**src/rtl/c499_ecc_encoder.sv**
```systemverilog
// Streaming 32b -> 41b SEC encoder for the c499 corrector: two-stage pipeline,
// valid/ready on both sides, one-shot single-bit error injection, delivery counter.
module c499_ecc_encoder #(
  parameter int CNT_W = 16
) (
  input  logic             clk,
  input  logic             rst,
  input  logic             in_valid,
  output logic             in_ready,
  input  logic [31:0]      in_data,
  input  logic             in_r,
  input  logic             inj_arm,
  input  logic [5:0]       inj_idx,
  output logic             out_valid,
  input  logic             out_ready,
  output logic [40:0]      out_code,
  output logic             inj_armed,
  output logic [CNT_W-1:0] word_cnt
);

  logic             w_s1_adv, w_s2_adv, w_in_xfer, w_arm_ok, w_use_inj;
  logic [5:0]       w_idx;
  logic [40:0]      w_mask;
  logic [15:0]      w_part;
  logic [3:0]       w_par;
  logic [7:0]       w_chk;

  logic             r_s1_valid, r_s1_r, r_s2_valid, r_armed;
  logic [31:0]      r_s1_data;
  logic [40:0]      r_s1_mask, r_code;
  logic [15:0]      r_s1_part;
  logic [5:0]       r_idx;
  logic [CNT_W-1:0] r_cnt;

  assign w_s2_adv  = !r_s2_valid || out_ready;
  assign w_s1_adv  = !r_s1_valid || w_s2_adv;
  assign in_ready  = w_s1_adv;
  assign w_in_xfer = in_valid && w_s1_adv;

  // A same-cycle arm wins over a stale pending index.
  assign w_arm_ok  = inj_arm && (inj_idx <= 6'd40);
  assign w_use_inj = w_arm_ok || r_armed;
  assign w_idx     = w_arm_ok ? inj_idx : r_idx;
  assign w_mask    = w_use_inj ? (41'd1 << w_idx) : 41'd0;

  // Per byte: {byte parity, parity over bit-index bits 2,1,0 within the byte}.
  // Bits 3 and 4 of the data index select the byte, so stage 2 folds them in.
  always_comb begin
    w_part = '0;
    for (int b = 0; b < 4; b++) begin
      w_part[4*b+0] = ^(in_data[8*b +: 8] & 8'hAA);
      w_part[4*b+1] = ^(in_data[8*b +: 8] & 8'hCC);
      w_part[4*b+2] = ^(in_data[8*b +: 8] & 8'hF0);
      w_part[4*b+3] = ^in_data[8*b +: 8];
    end
  end

  always_comb begin
    for (int b = 0; b < 4; b++) w_par[b] = r_s1_part[4*b+3];
    for (int k = 0; k < 3; k++)
      w_chk[k] = r_s1_part[k] ^ r_s1_part[4+k] ^ r_s1_part[8+k] ^ r_s1_part[12+k];
    w_chk[3] = w_par[1] ^ w_par[3];
    w_chk[4] = w_par[2] ^ w_par[3];
    w_chk[5] = ^w_par;
    w_chk[6] = w_par[0] ^ w_par[1];
    w_chk[7] = w_par[2] ^ w_par[3];
  end

  always_ff @(posedge clk or posedge rst) begin
    if (rst) begin
      r_s1_valid <= 1'b0;
      r_s1_r     <= 1'b0;
      r_s1_data  <= '0;
      r_s1_mask  <= '0;
      r_s1_part  <= '0;
    end else if (w_s1_adv) begin
      r_s1_valid <= in_valid;
      if (in_valid) begin
        r_s1_r    <= in_r;
        r_s1_data <= in_data;
        r_s1_mask <= w_mask;
        r_s1_part <= w_part;
      end
    end
  end

  // Mask applied after check computation: the flip looks like a channel error.
  always_ff @(posedge clk or posedge rst) begin
    if (rst) begin
      r_s2_valid <= 1'b0;
      r_code     <= '0;
    end else if (w_s2_adv) begin
      r_s2_valid <= r_s1_valid;
      if (r_s1_valid) r_code <= {r_s1_r, w_chk, r_s1_data} ^ r_s1_mask;
    end
  end

  always_ff @(posedge clk or posedge rst) begin
    if (rst) begin
      r_armed <= 1'b0;
      r_idx   <= '0;
    end else if (w_in_xfer) begin
      r_armed <= 1'b0;
    end else if (w_arm_ok) begin
      r_armed <= 1'b1;
      r_idx   <= inj_idx;
    end
  end

  always_ff @(posedge clk or posedge rst) begin
    if (rst)                          r_cnt <= '0;
    else if (r_s2_valid && out_ready) r_cnt <= r_cnt + CNT_W'(1);
  end

  assign out_valid = r_s2_valid;
  assign out_code  = r_code;
  assign inj_armed = r_armed;
  assign word_cnt  = r_cnt;

endmodule

```
**config.mk**
```make
export PLATFORM = asap7
export DESIGN_NAME = c499_ecc_encoder
export DESIGN_NICKNAME = d
export VERILOG_FILES = /design/src/rtl/c499_ecc_encoder.sv
export SDC_FILE = /design/constraint.sdc
export NUM_CORES = 1
export LEC_CHECK = 0
export ABC_AREA = 1
export BUFFER_PORTS_ARGS = -buffer_cell BUFx2_ASAP7_75t_R
export CAP_MARGIN = 20
export CORE_AREA = 1.2 1.2 16.7 16.9
export CORNER = TC
export CTS_CLUSTER_SIZE = 20
export DETAILED_ROUTE_END_ITERATION = 12
export DIE_AREA = 0 0 17.9 18.1
export GPL_TIMING_DRIVEN = 0
export PLACE_DENSITY = 0.82
export SLEW_MARGIN = 0
export SYNTH_ARGS = -nofsm -noshare
export SYNTH_HDL_FRONTEND = slang
export SYNTH_SLANG_ARGS = --single-unit
export TNS_END_PERCENT = 20
```
**constraint.sdc**
```tcl
# times in ps, capacitances in fF
create_clock -name clk -period 990 [get_ports clk]
set_input_delay 148.5 -clock clk [delete_from_list [all_inputs] [get_ports clk]]
set_output_delay 148.5 -clock clk [all_outputs]
set_load 1 [all_outputs]
```
**asap7_excerpts/config.mk**
```make
# From asap7/config.mk (excerpt)
# A value set with ?= is a default, which the design's own settings replace.
export DONT_USE_CELLS          = *x1p*_ASAP7* *xp*_ASAP7*
export DONT_USE_CELLS          += SDF* ICG*
export MIN_ROUTING_LAYER       ?= M2
export MIN_CLK_ROUTING_LAYER   ?= M4
export MAX_ROUTING_LAYER       ?= M7
```
**asap7_excerpts/tech.lef**
```lef
# From asap7/lef/asap7_tech_1x_201209.lef (excerpt)
LAYER M2
  TYPE ROUTING ;
  DIRECTION HORIZONTAL ;
  WIDTH 0.018 ;
  PITCH 0.045 0.036 ;
END M2
LAYER M3
  TYPE ROUTING ;
  DIRECTION VERTICAL ;
  PITCH 0.036 ;
  WIDTH 0.018 ;
END M3
LAYER M4
  TYPE ROUTING ;
  DIRECTION HORIZONTAL ;
  PITCH 0.048 ;
  WIDTH 0.024 ;
END M4
LAYER M5
  TYPE ROUTING ;
  DIRECTION VERTICAL ;
  PITCH 0.048 ;
  WIDTH 0.024 ;
END M5
LAYER M6
  TYPE ROUTING ;
  DIRECTION HORIZONTAL ;
  PITCH 0.064 ;
  WIDTH 0.032 ;
END M6
LAYER M7
  TYPE ROUTING ;
  DIRECTION VERTICAL ;
  PITCH 0.064 ;
  WIDTH 0.032 ;
  TYPE ROUTING ;
  DIRECTION VERTICAL ;
END M7
# From asap7/lef/asap7sc7p5t_28_R_1x_220121a.lef (excerpt)
SITE asap7sc7p5t
  CLASS CORE ;
  SIZE 0.054 BY 0.270 ;
END asap7sc7p5t
```
**asap7_excerpts/setRC.tcl**
```tcl
# From asap7/setRC.tcl (excerpt)
# Resistance in kohm and capacitance in fF, per um of wire. Final timing uses extracted values instead.
set_layer_rc -layer M2 -resistance 4.62311E-02 -capacitance 1.84542E-01
set_layer_rc -layer M3 -resistance 3.63251E-02 -capacitance 1.53955E-01
set_layer_rc -layer M4 -resistance 2.03083E-02 -capacitance 1.89434E-01
set_layer_rc -layer M5 -resistance 1.93005E-02 -capacitance 1.71593E-01
set_layer_rc -layer M6 -resistance 1.18619E-02 -capacitance 1.76146E-01
set_layer_rc -layer M7 -resistance 1.25311E-02 -capacitance 1.47030E-01
set_wire_rc -signal -resistance 3.23151E-02 -capacitance 1.73323E-01
set_wire_rc -clock -resistance 5.13971E-02 -capacitance 1.44549E-01
```
**asap7_excerpts/cells.lib**
```liberty
/* Excerpt of the cell library that the flow read, with its values unchanged. Cells: for some kinds
   of gate, the type with the most total area after synthesis of the first run. Some cells of the
   worst setup path after synthesis of the first run are included. Some of that path's arcs have
   their delay table, with only the index points near the path's slews and loads. Further tables are
   examples, with their first few index points only. All files have the units and conditions of the
   first. Everything else is left out. */
/* asap7/lib/NLDM/asap7sc7p5t_AO_RVT_TT_nldm_211120.lib.gz */
library (asap7sc7p5t_AO_RVT_TT_nldm_211120) {
  delay_model : table_lookup;
  capacitive_load_unit (1,ff);
  leakage_power_unit : "1pW";
  time_unit : "1ps";
  voltage_unit : "1V";
  nom_temperature : 25;
  nom_voltage : 0.7;
  operating_conditions (PVT_0P7V_25C) {
    process : 1;
    temperature : 25;
    voltage : 0.7;
  }
  cell (AO21x1_ASAP7_75t_R) {
    area : 0.08748;
    leakage_power () {
      value : 121.333;
    }
    pin (Y) {
      direction : output;
      function : "(A1 * A2) + (B)";
    }
    pin (A1) {
      direction : input;
      capacitance : 0.556025;
    }
    pin (A2) {
      direction : input;
      capacitance : 0.57002;
    }
    pin (B) {
      direction : input;
      capacitance : 0.570737;
    }
  }
}
/* asap7/lib/NLDM/asap7sc7p5t_INVBUF_RVT_TT_nldm_220122.lib.gz */
library (asap7sc7p5t_INVBUF_RVT_TT_nldm_211120) {
  lu_table_template (delay_template_7x7_x1) {
    variable_1 : input_net_transition;
    variable_2 : total_output_net_capacitance;
  }
  cell (BUFx12f_ASAP7_75t_R) {
    area : 0.26244;
    pin (Y) {
      direction : output;
      function : "A";
      timing () {
        related_pin : "A";
        timing_sense : positive_unate;
        timing_type : combinational;
        cell_fall (delay_template_7x7_x1) {
          index_1 ("20, 40, 80");
          index_2 ("5.76, 11.52, 23.04");
          values ( \
            "21.6225, 23.9807, 27.9103", \
            "27.5888, 30.0249, 34.0631", \
            "35.7581, 38.3931, 42.6129" \
          );
        }
      }
    }
    pin (A) {
      direction : input;
      capacitance : 2.34288;
    }
  }
  cell (INVx2_ASAP7_75t_R) {
    area : 0.05832;
    pin (Y) {
      direction : output;
      function : "!A";
      timing () {
        related_pin : "A";
        timing_sense : negative_unate;
        timing_type : combinational;
        cell_fall (delay_template_7x7_x1) {
          index_1 ("5, 10");
          index_2 ("1.44, 2.88");
          values ( \
            "5.72438, 8.12161", \
            "7.30973, 9.83937" \
          );
        }
      }
    }
    pin (A) {
      direction : input;
      capacitance : 1.19281;
    }
  }
}
/* asap7/lib/NLDM/asap7sc7p5t_OA_RVT_TT_nldm_211120.lib.gz */
library (asap7sc7p5t_OA_RVT_TT_nldm_211120) {
  lu_table_template (delay_template_7x7_x1) {
    variable_1 : input_net_transition;
    variable_2 : total_output_net_capacitance;
  }
  cell (OAI21x1_ASAP7_75t_R) {
    area : 0.11664;
    pin (Y) {
      direction : output;
      function : "(!A1 * !A2) + (!B)";
      timing () {
        related_pin : "A1";
        timing_sense : negative_unate;
        timing_type : combinational;
        cell_rise (delay_template_7x7_x1) {
          index_1 ("5, 10, 20");
          index_2 ("0.72, 1.44, 2.88, 5.76, 11.52");
          values ( \
            "10.3316, 13.1814, 18.8372, 30.0249, 52.3277", \
            "11.8486, 14.727, 20.4185, 31.5702, 53.9106", \
            "14.9952, 18.023, 23.7343, 34.8714, 57.1136" \
          );
        }
      }
    }
    pin (A1) {
      direction : input;
      capacitance : 1.1124;
    }
    pin (A2) {
      direction : input;
      capacitance : 0.952497;
    }
    pin (B) {
      direction : input;
      capacitance : 1.25069;
    }
  }
}
/* asap7/lib/NLDM/asap7sc7p5t_SEQ_RVT_TT_nldm_220123.lib */
library (asap7sc7p5t_SEQ_RVT_TT_nldm_220123) {
  power_lut_template (passive_power_template_7x1) {
    variable_1 : input_transition_time;
  }
  cell (DFFASRHQNx1_ASAP7_75t_R) {
    area : 0.37908;
    leakage_power () {
      value : 288.555;
    }
    pin (QN) {
      direction : output;
      function : "IQN";
    }
    pin (CLK) {
      direction : input;
      capacitance : 0.462899;
      internal_power () {
        when : "(!D * !RESETN * !SETN * !QN)";
        rise_power (passive_power_template_7x1) {
          index_1 ("5, 10");
          values ( \
            "0.267014, 0.264108" \
          );
        }
      }
    }
    pin (D) {
      direction : input;
      capacitance : 0.561679;
    }
    pin (RESETN) {
      direction : input;
      capacitance : 0.73979;
    }
    pin (SETN) {
      direction : input;
      capacitance : 1.07945;
    }
    ff (IQN,IQNN) {
      clear : "!SETN";
      clocked_on : "CLK";
      next_state : "!D";
      preset : "!RESETN";
    }
  }
}
/* asap7/lib/NLDM/asap7sc7p5t_SIMPLE_RVT_TT_nldm_211120.lib.gz */
library (asap7sc7p5t_SIMPLE_RVT_TT_nldm_211120) {
  lu_table_template (delay_template_7x7_x1) {
    variable_1 : input_net_transition;
    variable_2 : total_output_net_capacitance;
  }
  cell (NAND2x1_ASAP7_75t_R) {
    area : 0.08748;
    pin (Y) {
      direction : output;
      function : "(!A) + (!B)";
      timing () {
        related_pin : "B";
        timing_sense : negative_unate;
        timing_type : combinational;
        cell_rise (delay_template_7x7_x1) {
          index_1 ("40, 80, 160");
          index_2 ("1.44, 2.88, 5.76");
          values ( \
            "22.5123, 29.8862, 41.8162", \
            "30.6965, 40.686, 55.8825", \
            "42.2914, 56.0224, 77.1194" \
          );
        }
      }
    }
    pin (A) {
      direction : input;
      capacitance : 0.990183;
    }
    pin (B) {
      direction : input;
      capacitance : 0.990331;
    }
  }
  cell (NAND2x2_ASAP7_75t_R) {
    area : 0.1458;
    pin (Y) {
      direction : output;
      function : "(!A) + (!B)";
      timing () {
        related_pin : "A";
        timing_sense : negative_unate;
        timing_type : combinational;
        cell_fall (delay_template_7x7_x1) {
          index_1 ("10, 20, 40, 80");
          index_2 ("2.88, 5.76, 11.52, 23.04");
          values ( \
            "10.8969, 15.0795, 23.3684, 39.9211", \
            "13.0343, 17.5274, 25.8367, 42.3793", \
            "16.1821, 21.4643, 30.6183, 47.2899", \
            "20.2998, 27.0578, 38.0637, 56.6664" \
          );
        }
      }
    }
    pin (A) {
      direction : input;
      capacitance : 1.92205;
    }
    pin (B) {
      direction : input;
      capacitance : 2.03952;
    }
  }
  cell (NOR2x2_ASAP7_75t_R) {
    area : 0.1458;
    pin (Y) {
      direction : output;
      function : "(!A * !B)";
      timing () {
        related_pin : "A";
        timing_sense : negative_unate;
        timing_type : combinational;
        cell_fall (delay_template_7x7_x1) {
          index_1 ("40, 80, 160");
          index_2 ("5.76, 11.52");
          values ( \
            "27.9938, 37.7915", \
            "37.7358, 50.7992", \
            "51.1371, 69.0059" \
          );
        }
      }
      timing () {
        related_pin : "B";
        timing_sense : negative_unate;
        timing_type : combinational;
        cell_rise (delay_template_7x7_x1) {
          index_1 ("10, 20, 40");
          index_2 ("1.44, 2.88");
          values ( \
            "9.89096, 12.8734", \
            "12.4282, 16.01", \
            "15.8227, 20.4957" \
          );
        }
      }
    }
    pin (A) {
      direction : input;
      capacitance : 1.93079;
    }
    pin (B) {
      direction : input;
      capacitance : 2.05083;
    }
  }
  cell (XOR2x2_ASAP7_75t_R) {
    area : 0.16038;
    leakage_power () {
      value : 239.295;
    }
    pin (Y) {
      direction : output;
      function : "(A * !B) + (!A * B)";
    }
    pin (A) {
      direction : input;
      capacitance : 0.920837;
    }
    pin (B) {
      direction : input;
      capacitance : 0.972031;
    }
  }
}
```
[Cells and area after synthesis of the first run, for the excerpt's cell types]
Cells by type
  DFFASRHQNx1: count 156, area 59.136 µm²
  XOR2x2: count 86, area 13.793 µm²
  AO21x1: count 137, area 11.985 µm²
  OAI21x1: count 52, area 6.065 µm²
  NAND2x2: count 10, area 1.458 µm²
  NOR2x2: count 6, area 0.875 µm²
  BUFx12f: count 3, area 0.787 µm²
  NAND2x1: count 9, area 0.787 µm²
  INVx2: count 2, area 0.117 µm²
  other types (21): count 283, area 25.413 µm²
  total: count 744, area 120.416 µm²

[Cell delays on the worst setup path before layout of the first run]
OpenSTA, ideal clock, no wires.
Launch
  path type: input -> register
  arrival at the input port: 148.5 ps
Arc by arc
  INVx2: arc A->Y, edge in and out rise->fall, input transition 0.0 ps, output load 2.09 fF, cell delay 5.2 ps, output arrival 153.7 ps
  OAI21x1: arc A1->Y, edge in and out fall->rise, input transition 7.4 ps, output load 8.40 fF, cell delay 41.0 ps, output arrival 194.7 ps
  NOR2x2: arc A->Y, edge in and out rise->fall, input transition 78.5 ps, output load 6.11 fF, cell delay 38.2 ps, output arrival 232.8 ps
  NAND2x1: arc B->Y, edge in and out fall->rise, input transition 41.0 ps, output load 3.02 fF, cell delay 30.7 ps, output arrival 263.6 ps
  NAND2x2: arc A->Y, edge in and out rise->fall, input transition 36.2 ps, output load 4.85 fF, cell delay 19.1 ps, output arrival 282.7 ps
  NOR2x2: arc B->Y, edge in and out fall->rise, input transition 22.0 ps, output load 1.92 fF, cell delay 14.0 ps, output arrival 296.7 ps
  NAND2x2: arc A->Y, edge in and out rise->fall, input transition 16.7 ps, output load 8.92 fF, cell delay 21.3 ps, output arrival 317.9 ps
  BUFx12f: arc A->Y, edge in and out fall->fall, input transition 33.1 ps, output load 10.97 fF, cell delay 27.7 ps, output arrival 345.7 ps
  OAI21x1: arc A1->Y, edge in and out fall->rise, input transition 12.6 ps, output load 0.56 fF, cell delay 12.0 ps, output arrival 357.7 ps
End of the path
  arrival: 357.7 ps
  data required time: 964.1 ps
  path slack: 606.4 ps

==> results_dict.tcl, run 1 <==
set metrics [dict create \
    yosys-top-cells-area "DFFASRHQNx1 49%, XOR2x2 11%, AO21x1 10%" \
    period_needed_ps 440 \
    cts_made_buffers 17 \
    design_area_sq_um 144 \
    cp_top_family "buffers and inverters" \
    ys_warn_count 1 \
    irDropWorstVdd_mv 1.26 \
    setup_viol 0 \
    gp_congestion 0.577 \
    placed_area_sq_um 139 \
    cts_resized 0 \
    fin_ws_ps 550 \
    cts.path.max_buffers 2 \
    r2r_cells 7 \
    slew_headroom 0.672 \
    cts-root-buf "BUFx4" \
    synth_top_area_frac 0.491 \
    slew_viol_final 0 \
    critPathKind "reg -> out" \
    p_comb_frac 0.335 \
    hold_depth 1 \
    hp-class "reg -> reg" \
    fp.coreArea_sq_um 238 \
    grt_pass1_wl_um 3630 \
    cts_sinks 156 \
    postCtsSetupBuffers 0 \
    antenna_cells 0 \
    ios 104 \
    synth_cell_types 30 \
    grt_max_degree 61 \
    startpoint_type "flop" \
    r2r_slack_ps 661 \
    final.fill_count 1207 \
    intPower_w 0.000367 \
    cp_max_fo 10 \
    finalNonFillerCells 1150 \
    p_switching_w 0.000193 \
    drt_pass1_iterations 3 \
    grt_pass1_vias 6987 \
    leakage_nw 93.2 \
    nets 1067 \
    power_density_nw_per_um2 3890 \
    cp_common_cell "BUFx2" \
    period_share 0.445 \
    path_buf_inv 3 \
    final.setup_skew_ps 5.65 \
    pwr-share-clk 0.288 \
    dp_worst_setup_slack_ps 551 \
    place_inst 1118 \
    ys_seq_area_frac 0.491 \
    syn_area_sq_um 120 \
    floorplan.initialDensity 0.507 \
    crit_path_end_kind "output port" \
    status "finished, final reports clean" \
    setup_tns_ps 0 \
    total_power_w 0.000560 \
    drc_errors 0 \
    drv_cap 0 \
    max_stage_delay_ps 69 \
    grt-ovfl-total 0 \
    clk_latency_ps 86 \
    wl_per_cell_um 2.02 \
    portBuffers 103 \
    fp.dieW_um 17.9 \
    hold_buffers 0 \
    timing.rr.start "out_valid$_DFFE_PP0P_" \
    wl_um 2320 \
    cts_tree "done" \
    crit_chain "NOR2x1 -> AND2x2 -> INVx1 -> BUFx2 -> BUFx2" \
    grt_use_total 0.0886 \
    synthCells 744 \
    swShare 0.345 \
    die_area_sq_um 324 \
    final_cell_mix "156 x DFFASRHQNx1, 156 x TIEHIx1, 137 x AO21x1, 132 x BUFx2, 102 x NOR2x1" \
    dp_hpwl_um 1780 \
    drive_above_1_share 0.311 \
    syn_to_final_growth_pct 19.4 \
    synth.avg_cell_area_sq_um 0.162 \
    via_per_inst 6.54 \
    cts_max_level 4 \
    sequentialPowerShare 0.378 \
    rows 57 \
    min_to "word_cnt[11]$_DFFE_PP0P_" \
    worst_pin_slew_ps 105 \
    fmax_mhz 2270 \
    vias 7517 \
    min_from "word_cnt[11]$_DFFE_PP0P_" \
    hold_viol 0 \
    antenna_left 0 \
    clkSlewWorstSetupHoldPaths_ps 17 \
    rsz0062_at_grt "false" \
    worstPathRequired_ps 842 \
    arrival_ps 292 \
    die_y_um 18.1 \
    yosys.area.top_type "DFFASRHQNx1" \
    ys_ff_latch 156 \
    worst_path_max_delay_cell "DFFASRHQNx1" \
    timing.rr.end "r_s1_part[9]$_DFFE_PP0P_" \
    drt_iter0_markers 100 \
]
==> power groups by stage <==
stage | logic [W] | registers, W | clock network (W)
finish | 0.000187 | 0.000212 | 0.000161
global route | 0.000197 | 0.000214 | 0.000167
CTS | 0.000188 | 0.000212 | 0.000162
detailed placement | 0.000188 | 0.000215 | 0
global placement | 0.000184 | 0.000215 | 0
floorplan | 0.000147 | 0.000212 | 0
==> worst max path at each step <==
| stage | cells past startpoint | end | from |
|---|---|---|---|
| finish | 5 | in_ready | out_valid$_DFFE_PP0P_ |
| detailed placement | 6 | in_ready | out_ready |
| floorplan | 1 | inj_armed$_DFFE_PP0P_ | rst |
| global placement | 2 | out_code[13]$_DFFE_PP0P_ | rst |
| global route | 5 | in_ready | out_valid$_DFFE_PP0P_ |
| CTS | 5 | in_ready | out_valid$_DFFE_PP0P_ |
==> registers in the layout, summed over array words and instances (netlist names) <==
register / cells
out_code: 41
r_s1_mask: 41
r_s1_data: 32
r_s1_part: 16
word_cnt: 16
r_idx: 6
inj_armed: 1
out_valid: 1
r_s1_r: 1
r_s1_valid: 1
==> worst register-to-register path: cells and delay by family, from the launching register on <==
kind / cells / stage delay, ps
buffers and inverters: 3 / 130
AOI/OAI and AO/OA: 2 / 68
DFF: 1 / 69
and+or+nand+nor: 2 / 54
==> metal layers <==
layer  vias up  global-route usage  routed length (um)
M4          85              0.0253                 240
M1        2761                   -                   -
M3         485               0.181                1160
M6           0                   0                   0
M2        4184               0.203                 830
M7           -                   0                   0
M5           2              0.0259                  88
==> kinds of logic after synthesis <==
group | count (synthesis) | synth area share
xor gates and xnor gates | 104 | 0.139
buffers and inverters | 113 | 0.0551
DFF | 156 | 0.491
other | 1 | 0.000363
AOI/OAI and AO/OA | 207 | 0.168
and+or+nand+nor | 163 | 0.147
==> per-stage QoR <==
step	hold WS, ps	utilization
final	61.2	0.605
after global routing	64.8	0.605
after CTS	61.1	0.605
after detailed placement	61.5	0.585
after global placement	60.6	0.581
after floorplan	58.7	-
==> cells in the mapped netlist, drive strengths merged <==
library cell / number
DFFASRHQN: 156
OR2: 1
AOI21: 7
AOI211: 1
OAI21: 52
NAND3: 18
TIEHI: 1
XNOR2: 18
AO21: 138
INV: 82
NOR3: 1
NAND2: 19
OR3: 3
AND3: 1
AND2: 11
AOI22: 1
OA21: 4
XOR2: 86
NOR2: 108
BUF: 31
OA22: 4
OR4: 1
==> layout make-up <==
type | instances | area, sq um | area share
Timing Repair Buffer | 105 | 8.38 | 0.0583
Inverter | 82 | 3.85 | 0.0268
Clock inverter | 12 | 1.09 | 0.00760
Tap cell | 114 | 3.32 | 0.0231
Multi-Input combinational cell | 474 | 54.6 | 0.380
Clock buffer | 20 | 3.79 | 0.0264
Sequential cell | 156 | 59.1 | 0.411
Tie cell | 156 | 6.82 | 0.0474
Buffer | 31 | 2.83 | 0.0197
Power figures use the tool's default switching activity.
==> run 2, diff against run 1 <==
--- a/config.mk
+++ b/config.mk
@@ -14,7 +14,7 @@
 export DETAILED_ROUTE_END_ITERATION = 12
 export DIE_AREA = 0 0 17.9 18.1
 export GPL_TIMING_DRIVEN = 0
-export PLACE_DENSITY = 0.82
+export PLACE_DENSITY = 0.85
 export SLEW_MARGIN = 0
 export SYNTH_ARGS = -nofsm -noshare
 export SYNTH_HDL_FRONTEND = slang
==> constraint.sdc (replaced) <==
# times in ps, capacitances in fF
create_clock -name clk -period 358 [get_ports clk]
set_input_delay 53.7 -clock clk [delete_from_list [all_inputs] [get_ports clk]]
set_output_delay 53.7 -clock clk [all_outputs]
set_load 1 [all_outputs]
==> run 2 against run 1 <==
  * Register-to-register slack got worse by 630 ps
  * Die area is the same
  * Clock power rose to 2.8 times the previous value
  * Critical path depth did not move
  * Worst hold slack worse by 54 ps
  * Non-clock buffer count grew 36
  * Combinational power increased to 2.8 times the previous value
  * Total power grew to 2.8 times the previous value
  * Critical path type unchanged
  * Largest cell class unchanged
  * Largest power group unchanged
==> results_dict.tcl, run 2 (synthesis gave the netlist of run 1 again) <==
set metrics [dict create \
    path_buf_inv 3 \
    startpoint "out_valid$_DFFE_PP0P_" \
    setup_viol 0 \
    finalNonFillerCells 1186 \
    fmax_mhz 2930 \
    cts-root-buf "BUFx4" \
    grt_use_total 0.0912 \
    place_inst 1118 \
    fp.dieW_um 17.9 \
    rows 57 \
    timing.rr.end "r_s1_part[8]$_DFFE_PP0P_" \
    grt_max_degree 60 \
    drt-m2-wl_um 824 \
    fp.coreArea_sq_um 238 \
    portBuffers 103 \
    timing.rr.start "out_valid$_DFFE_PP0P_" \
    dp_hpwl_um 1820 \
    wl_m3_um 1200 \
    clkSlewWorstSetupHoldPaths_ps 16 \
    power_density_nw_per_um2 10600 \
    leakage_nw 95.9 \
    irDropWorstVdd_mv 3.87 \
    final_cell_mix "168 x BUFx2, 156 x DFFASRHQNx1, 156 x TIEHIx1, 137 x AO21x1, 102 x NOR2x1" \
    p_switching_w 0.000521 \
    p_comb_frac 0.337 \
    final_common_cell "BUFx2" \
    cts_max_level 4 \
    arrival_ps 287 \
    gp_congestion 0.579 \
    crit_chain "NOR2x1 -> AND2x2 -> INVx1 -> BUFx2 -> BUFx2" \
    cts.path.max_buffers 2 \
    cp_top_family "buffers and inverters" \
    max_stage_delay_ps 69 \
    nets 1103 \
    cts_tree "done" \
    slew_viol_final 0 \
    via_per_inst 6.51 \
    swShare 0.334 \
    sequentialPowerShare 0.375 \
    die_area_sq_um 324 \
    final.fill_count 1126 \
    drt_pass1_iterations 4 \
    worst_path_max_delay_cell "DFFASRHQNx1" \
    pwr-share-clk 0.288 \
    slew_headroom 0.581 \
    r2r_cells 7 \
    drv_cap 0 \
    die_y_um 18.1 \
    regArea_sq_um 59.1 \
    r2r_slack_ps 35 \
    vias 7719 \
    antenna_cells 0 \
    drc_errors 0 \
    final.setup_skew_ps 5.28 \
    wl_per_cell_um 1.98 \
    antenna_left 0 \
    rsz0062_at_grt "false" \
    grt_pass1_wl_um 3740 \
    period_needed_ps 341 \
    cts_made_buffers 17 \
    grt_pass1_vias 7134 \
    multi_input_area_sq_um 54.6 \
    worstPathRequired_ps 304 \
    setup_tns_ps 0 \
    wl_um 2340 \
    cts_sinks 156 \
    drive_above_1_share 0.334 \
    cp_max_fo 10 \
    worst_pin_slew_ps 134 \
    drt_iter0_markers 209 \
    hold_viol 0 \
    clk_latency_ps 84 \
    period_share 0.953 \
    hp-class "in -> async" \
    path_depth 5 \
    ios 104 \
    intPower_w 0.00104 \
    syn_to_final_growth_pct 21.7 \
    crit_path_end_kind "output port" \
    startpoint_type "flop" \
    critPathKind "reg -> out" \
    grt-ovfl-total 0 \
    wl_m4_um 247 \
    floorplan.initialDensity 0.507 \
    status "finished, final reports clean" \
    cp_common_cell "BUFx2" \
]
## run 2: cell types whose count changed in the layout (fill, tap and decap cells not counted)
| cell | change |
|---|---|
| INVx5 | -3 |
| INVx4 | -2 |
| INVx3 | +3 |
| BUFx10 | +2 |
| BUFx2 | +36 |
| BUFx3 | +1 |
| INVx6 | -1 |
## run 2: worst max path at each step
stage                                     end
floorplan           r_s1_mask[16]$_DFFE_PP0P_
global placement     out_code[13]$_DFFE_PP0P_
detailed placement  r_s1_mask[19]$_DFFE_PP0P_
CTS                                  in_ready
global route                         in_ready
finish                               in_ready
## run 2: layout make-up
cell class | instances | area share
Sequential cell | 156 | 0.403
Tap cell | 114 | 0.0227
Clock buffer | 23 | 0.0291
Buffer | 31 | 0.0193
Inverter | 82 | 0.0263
Multi-Input combinational cell | 474 | 0.373
Timing Repair Buffer | 141 | 0.0752
Clock inverter | 9 | 0.00487
Tie cell | 156 | 0.0466
## run 2: through the flow
stage	worst slack, ps	power (W)	instance area [sq um]	hold slack [ps]	util
5_1_grt	4.09	0.00161	147	5.70	0.617
2_1_floorplan	69.2	0.000992	127	58.7	-
3_3_place_gp	22.7	0.00110	138	60.5	0.581
4_1_cts	10.4	0.00157	146	6.47	0.616
6_report	16.8	0.00156	147	7.67	0.617
3_5_place_dp	24.4	0.00111	139	61.4	0.585
## run 2: what timing repair did
action	CTS	global route
endpoints found under the hold margin	75	0
setup buffers	0	1
gates resized for setup	0	0
hold buffers	35	0
setup endpoints to repair	0	1
## run 2: per-layer routing
metal,vias up,track usage,part of all wire
M6,0,0,0
M2,4297,0.214,0.35
M5,0,0.0258,0.032
M3,518,0.186,0.51
M1,2836,-,-
M4,68,0.0211,0.11
M7,-,0,0
## run 2: power groups by stage
stage          Clock, W  Combinational [W]  Sequential [W]
3_5_place_dp          0           0.000519        0.000594
5_1_grt        0.000466           0.000553        0.000591
3_3_place_gp          0           0.000511        0.000594
6_report       0.000449           0.000525        0.000586
2_1_floorplan         0           0.000406        0.000586
4_1_cts        0.000452           0.000528        0.000586
## run 2: tightest hold or removal path, delay by kind of cell
family   cells  cell delay [ps]
buf+inv      3               72
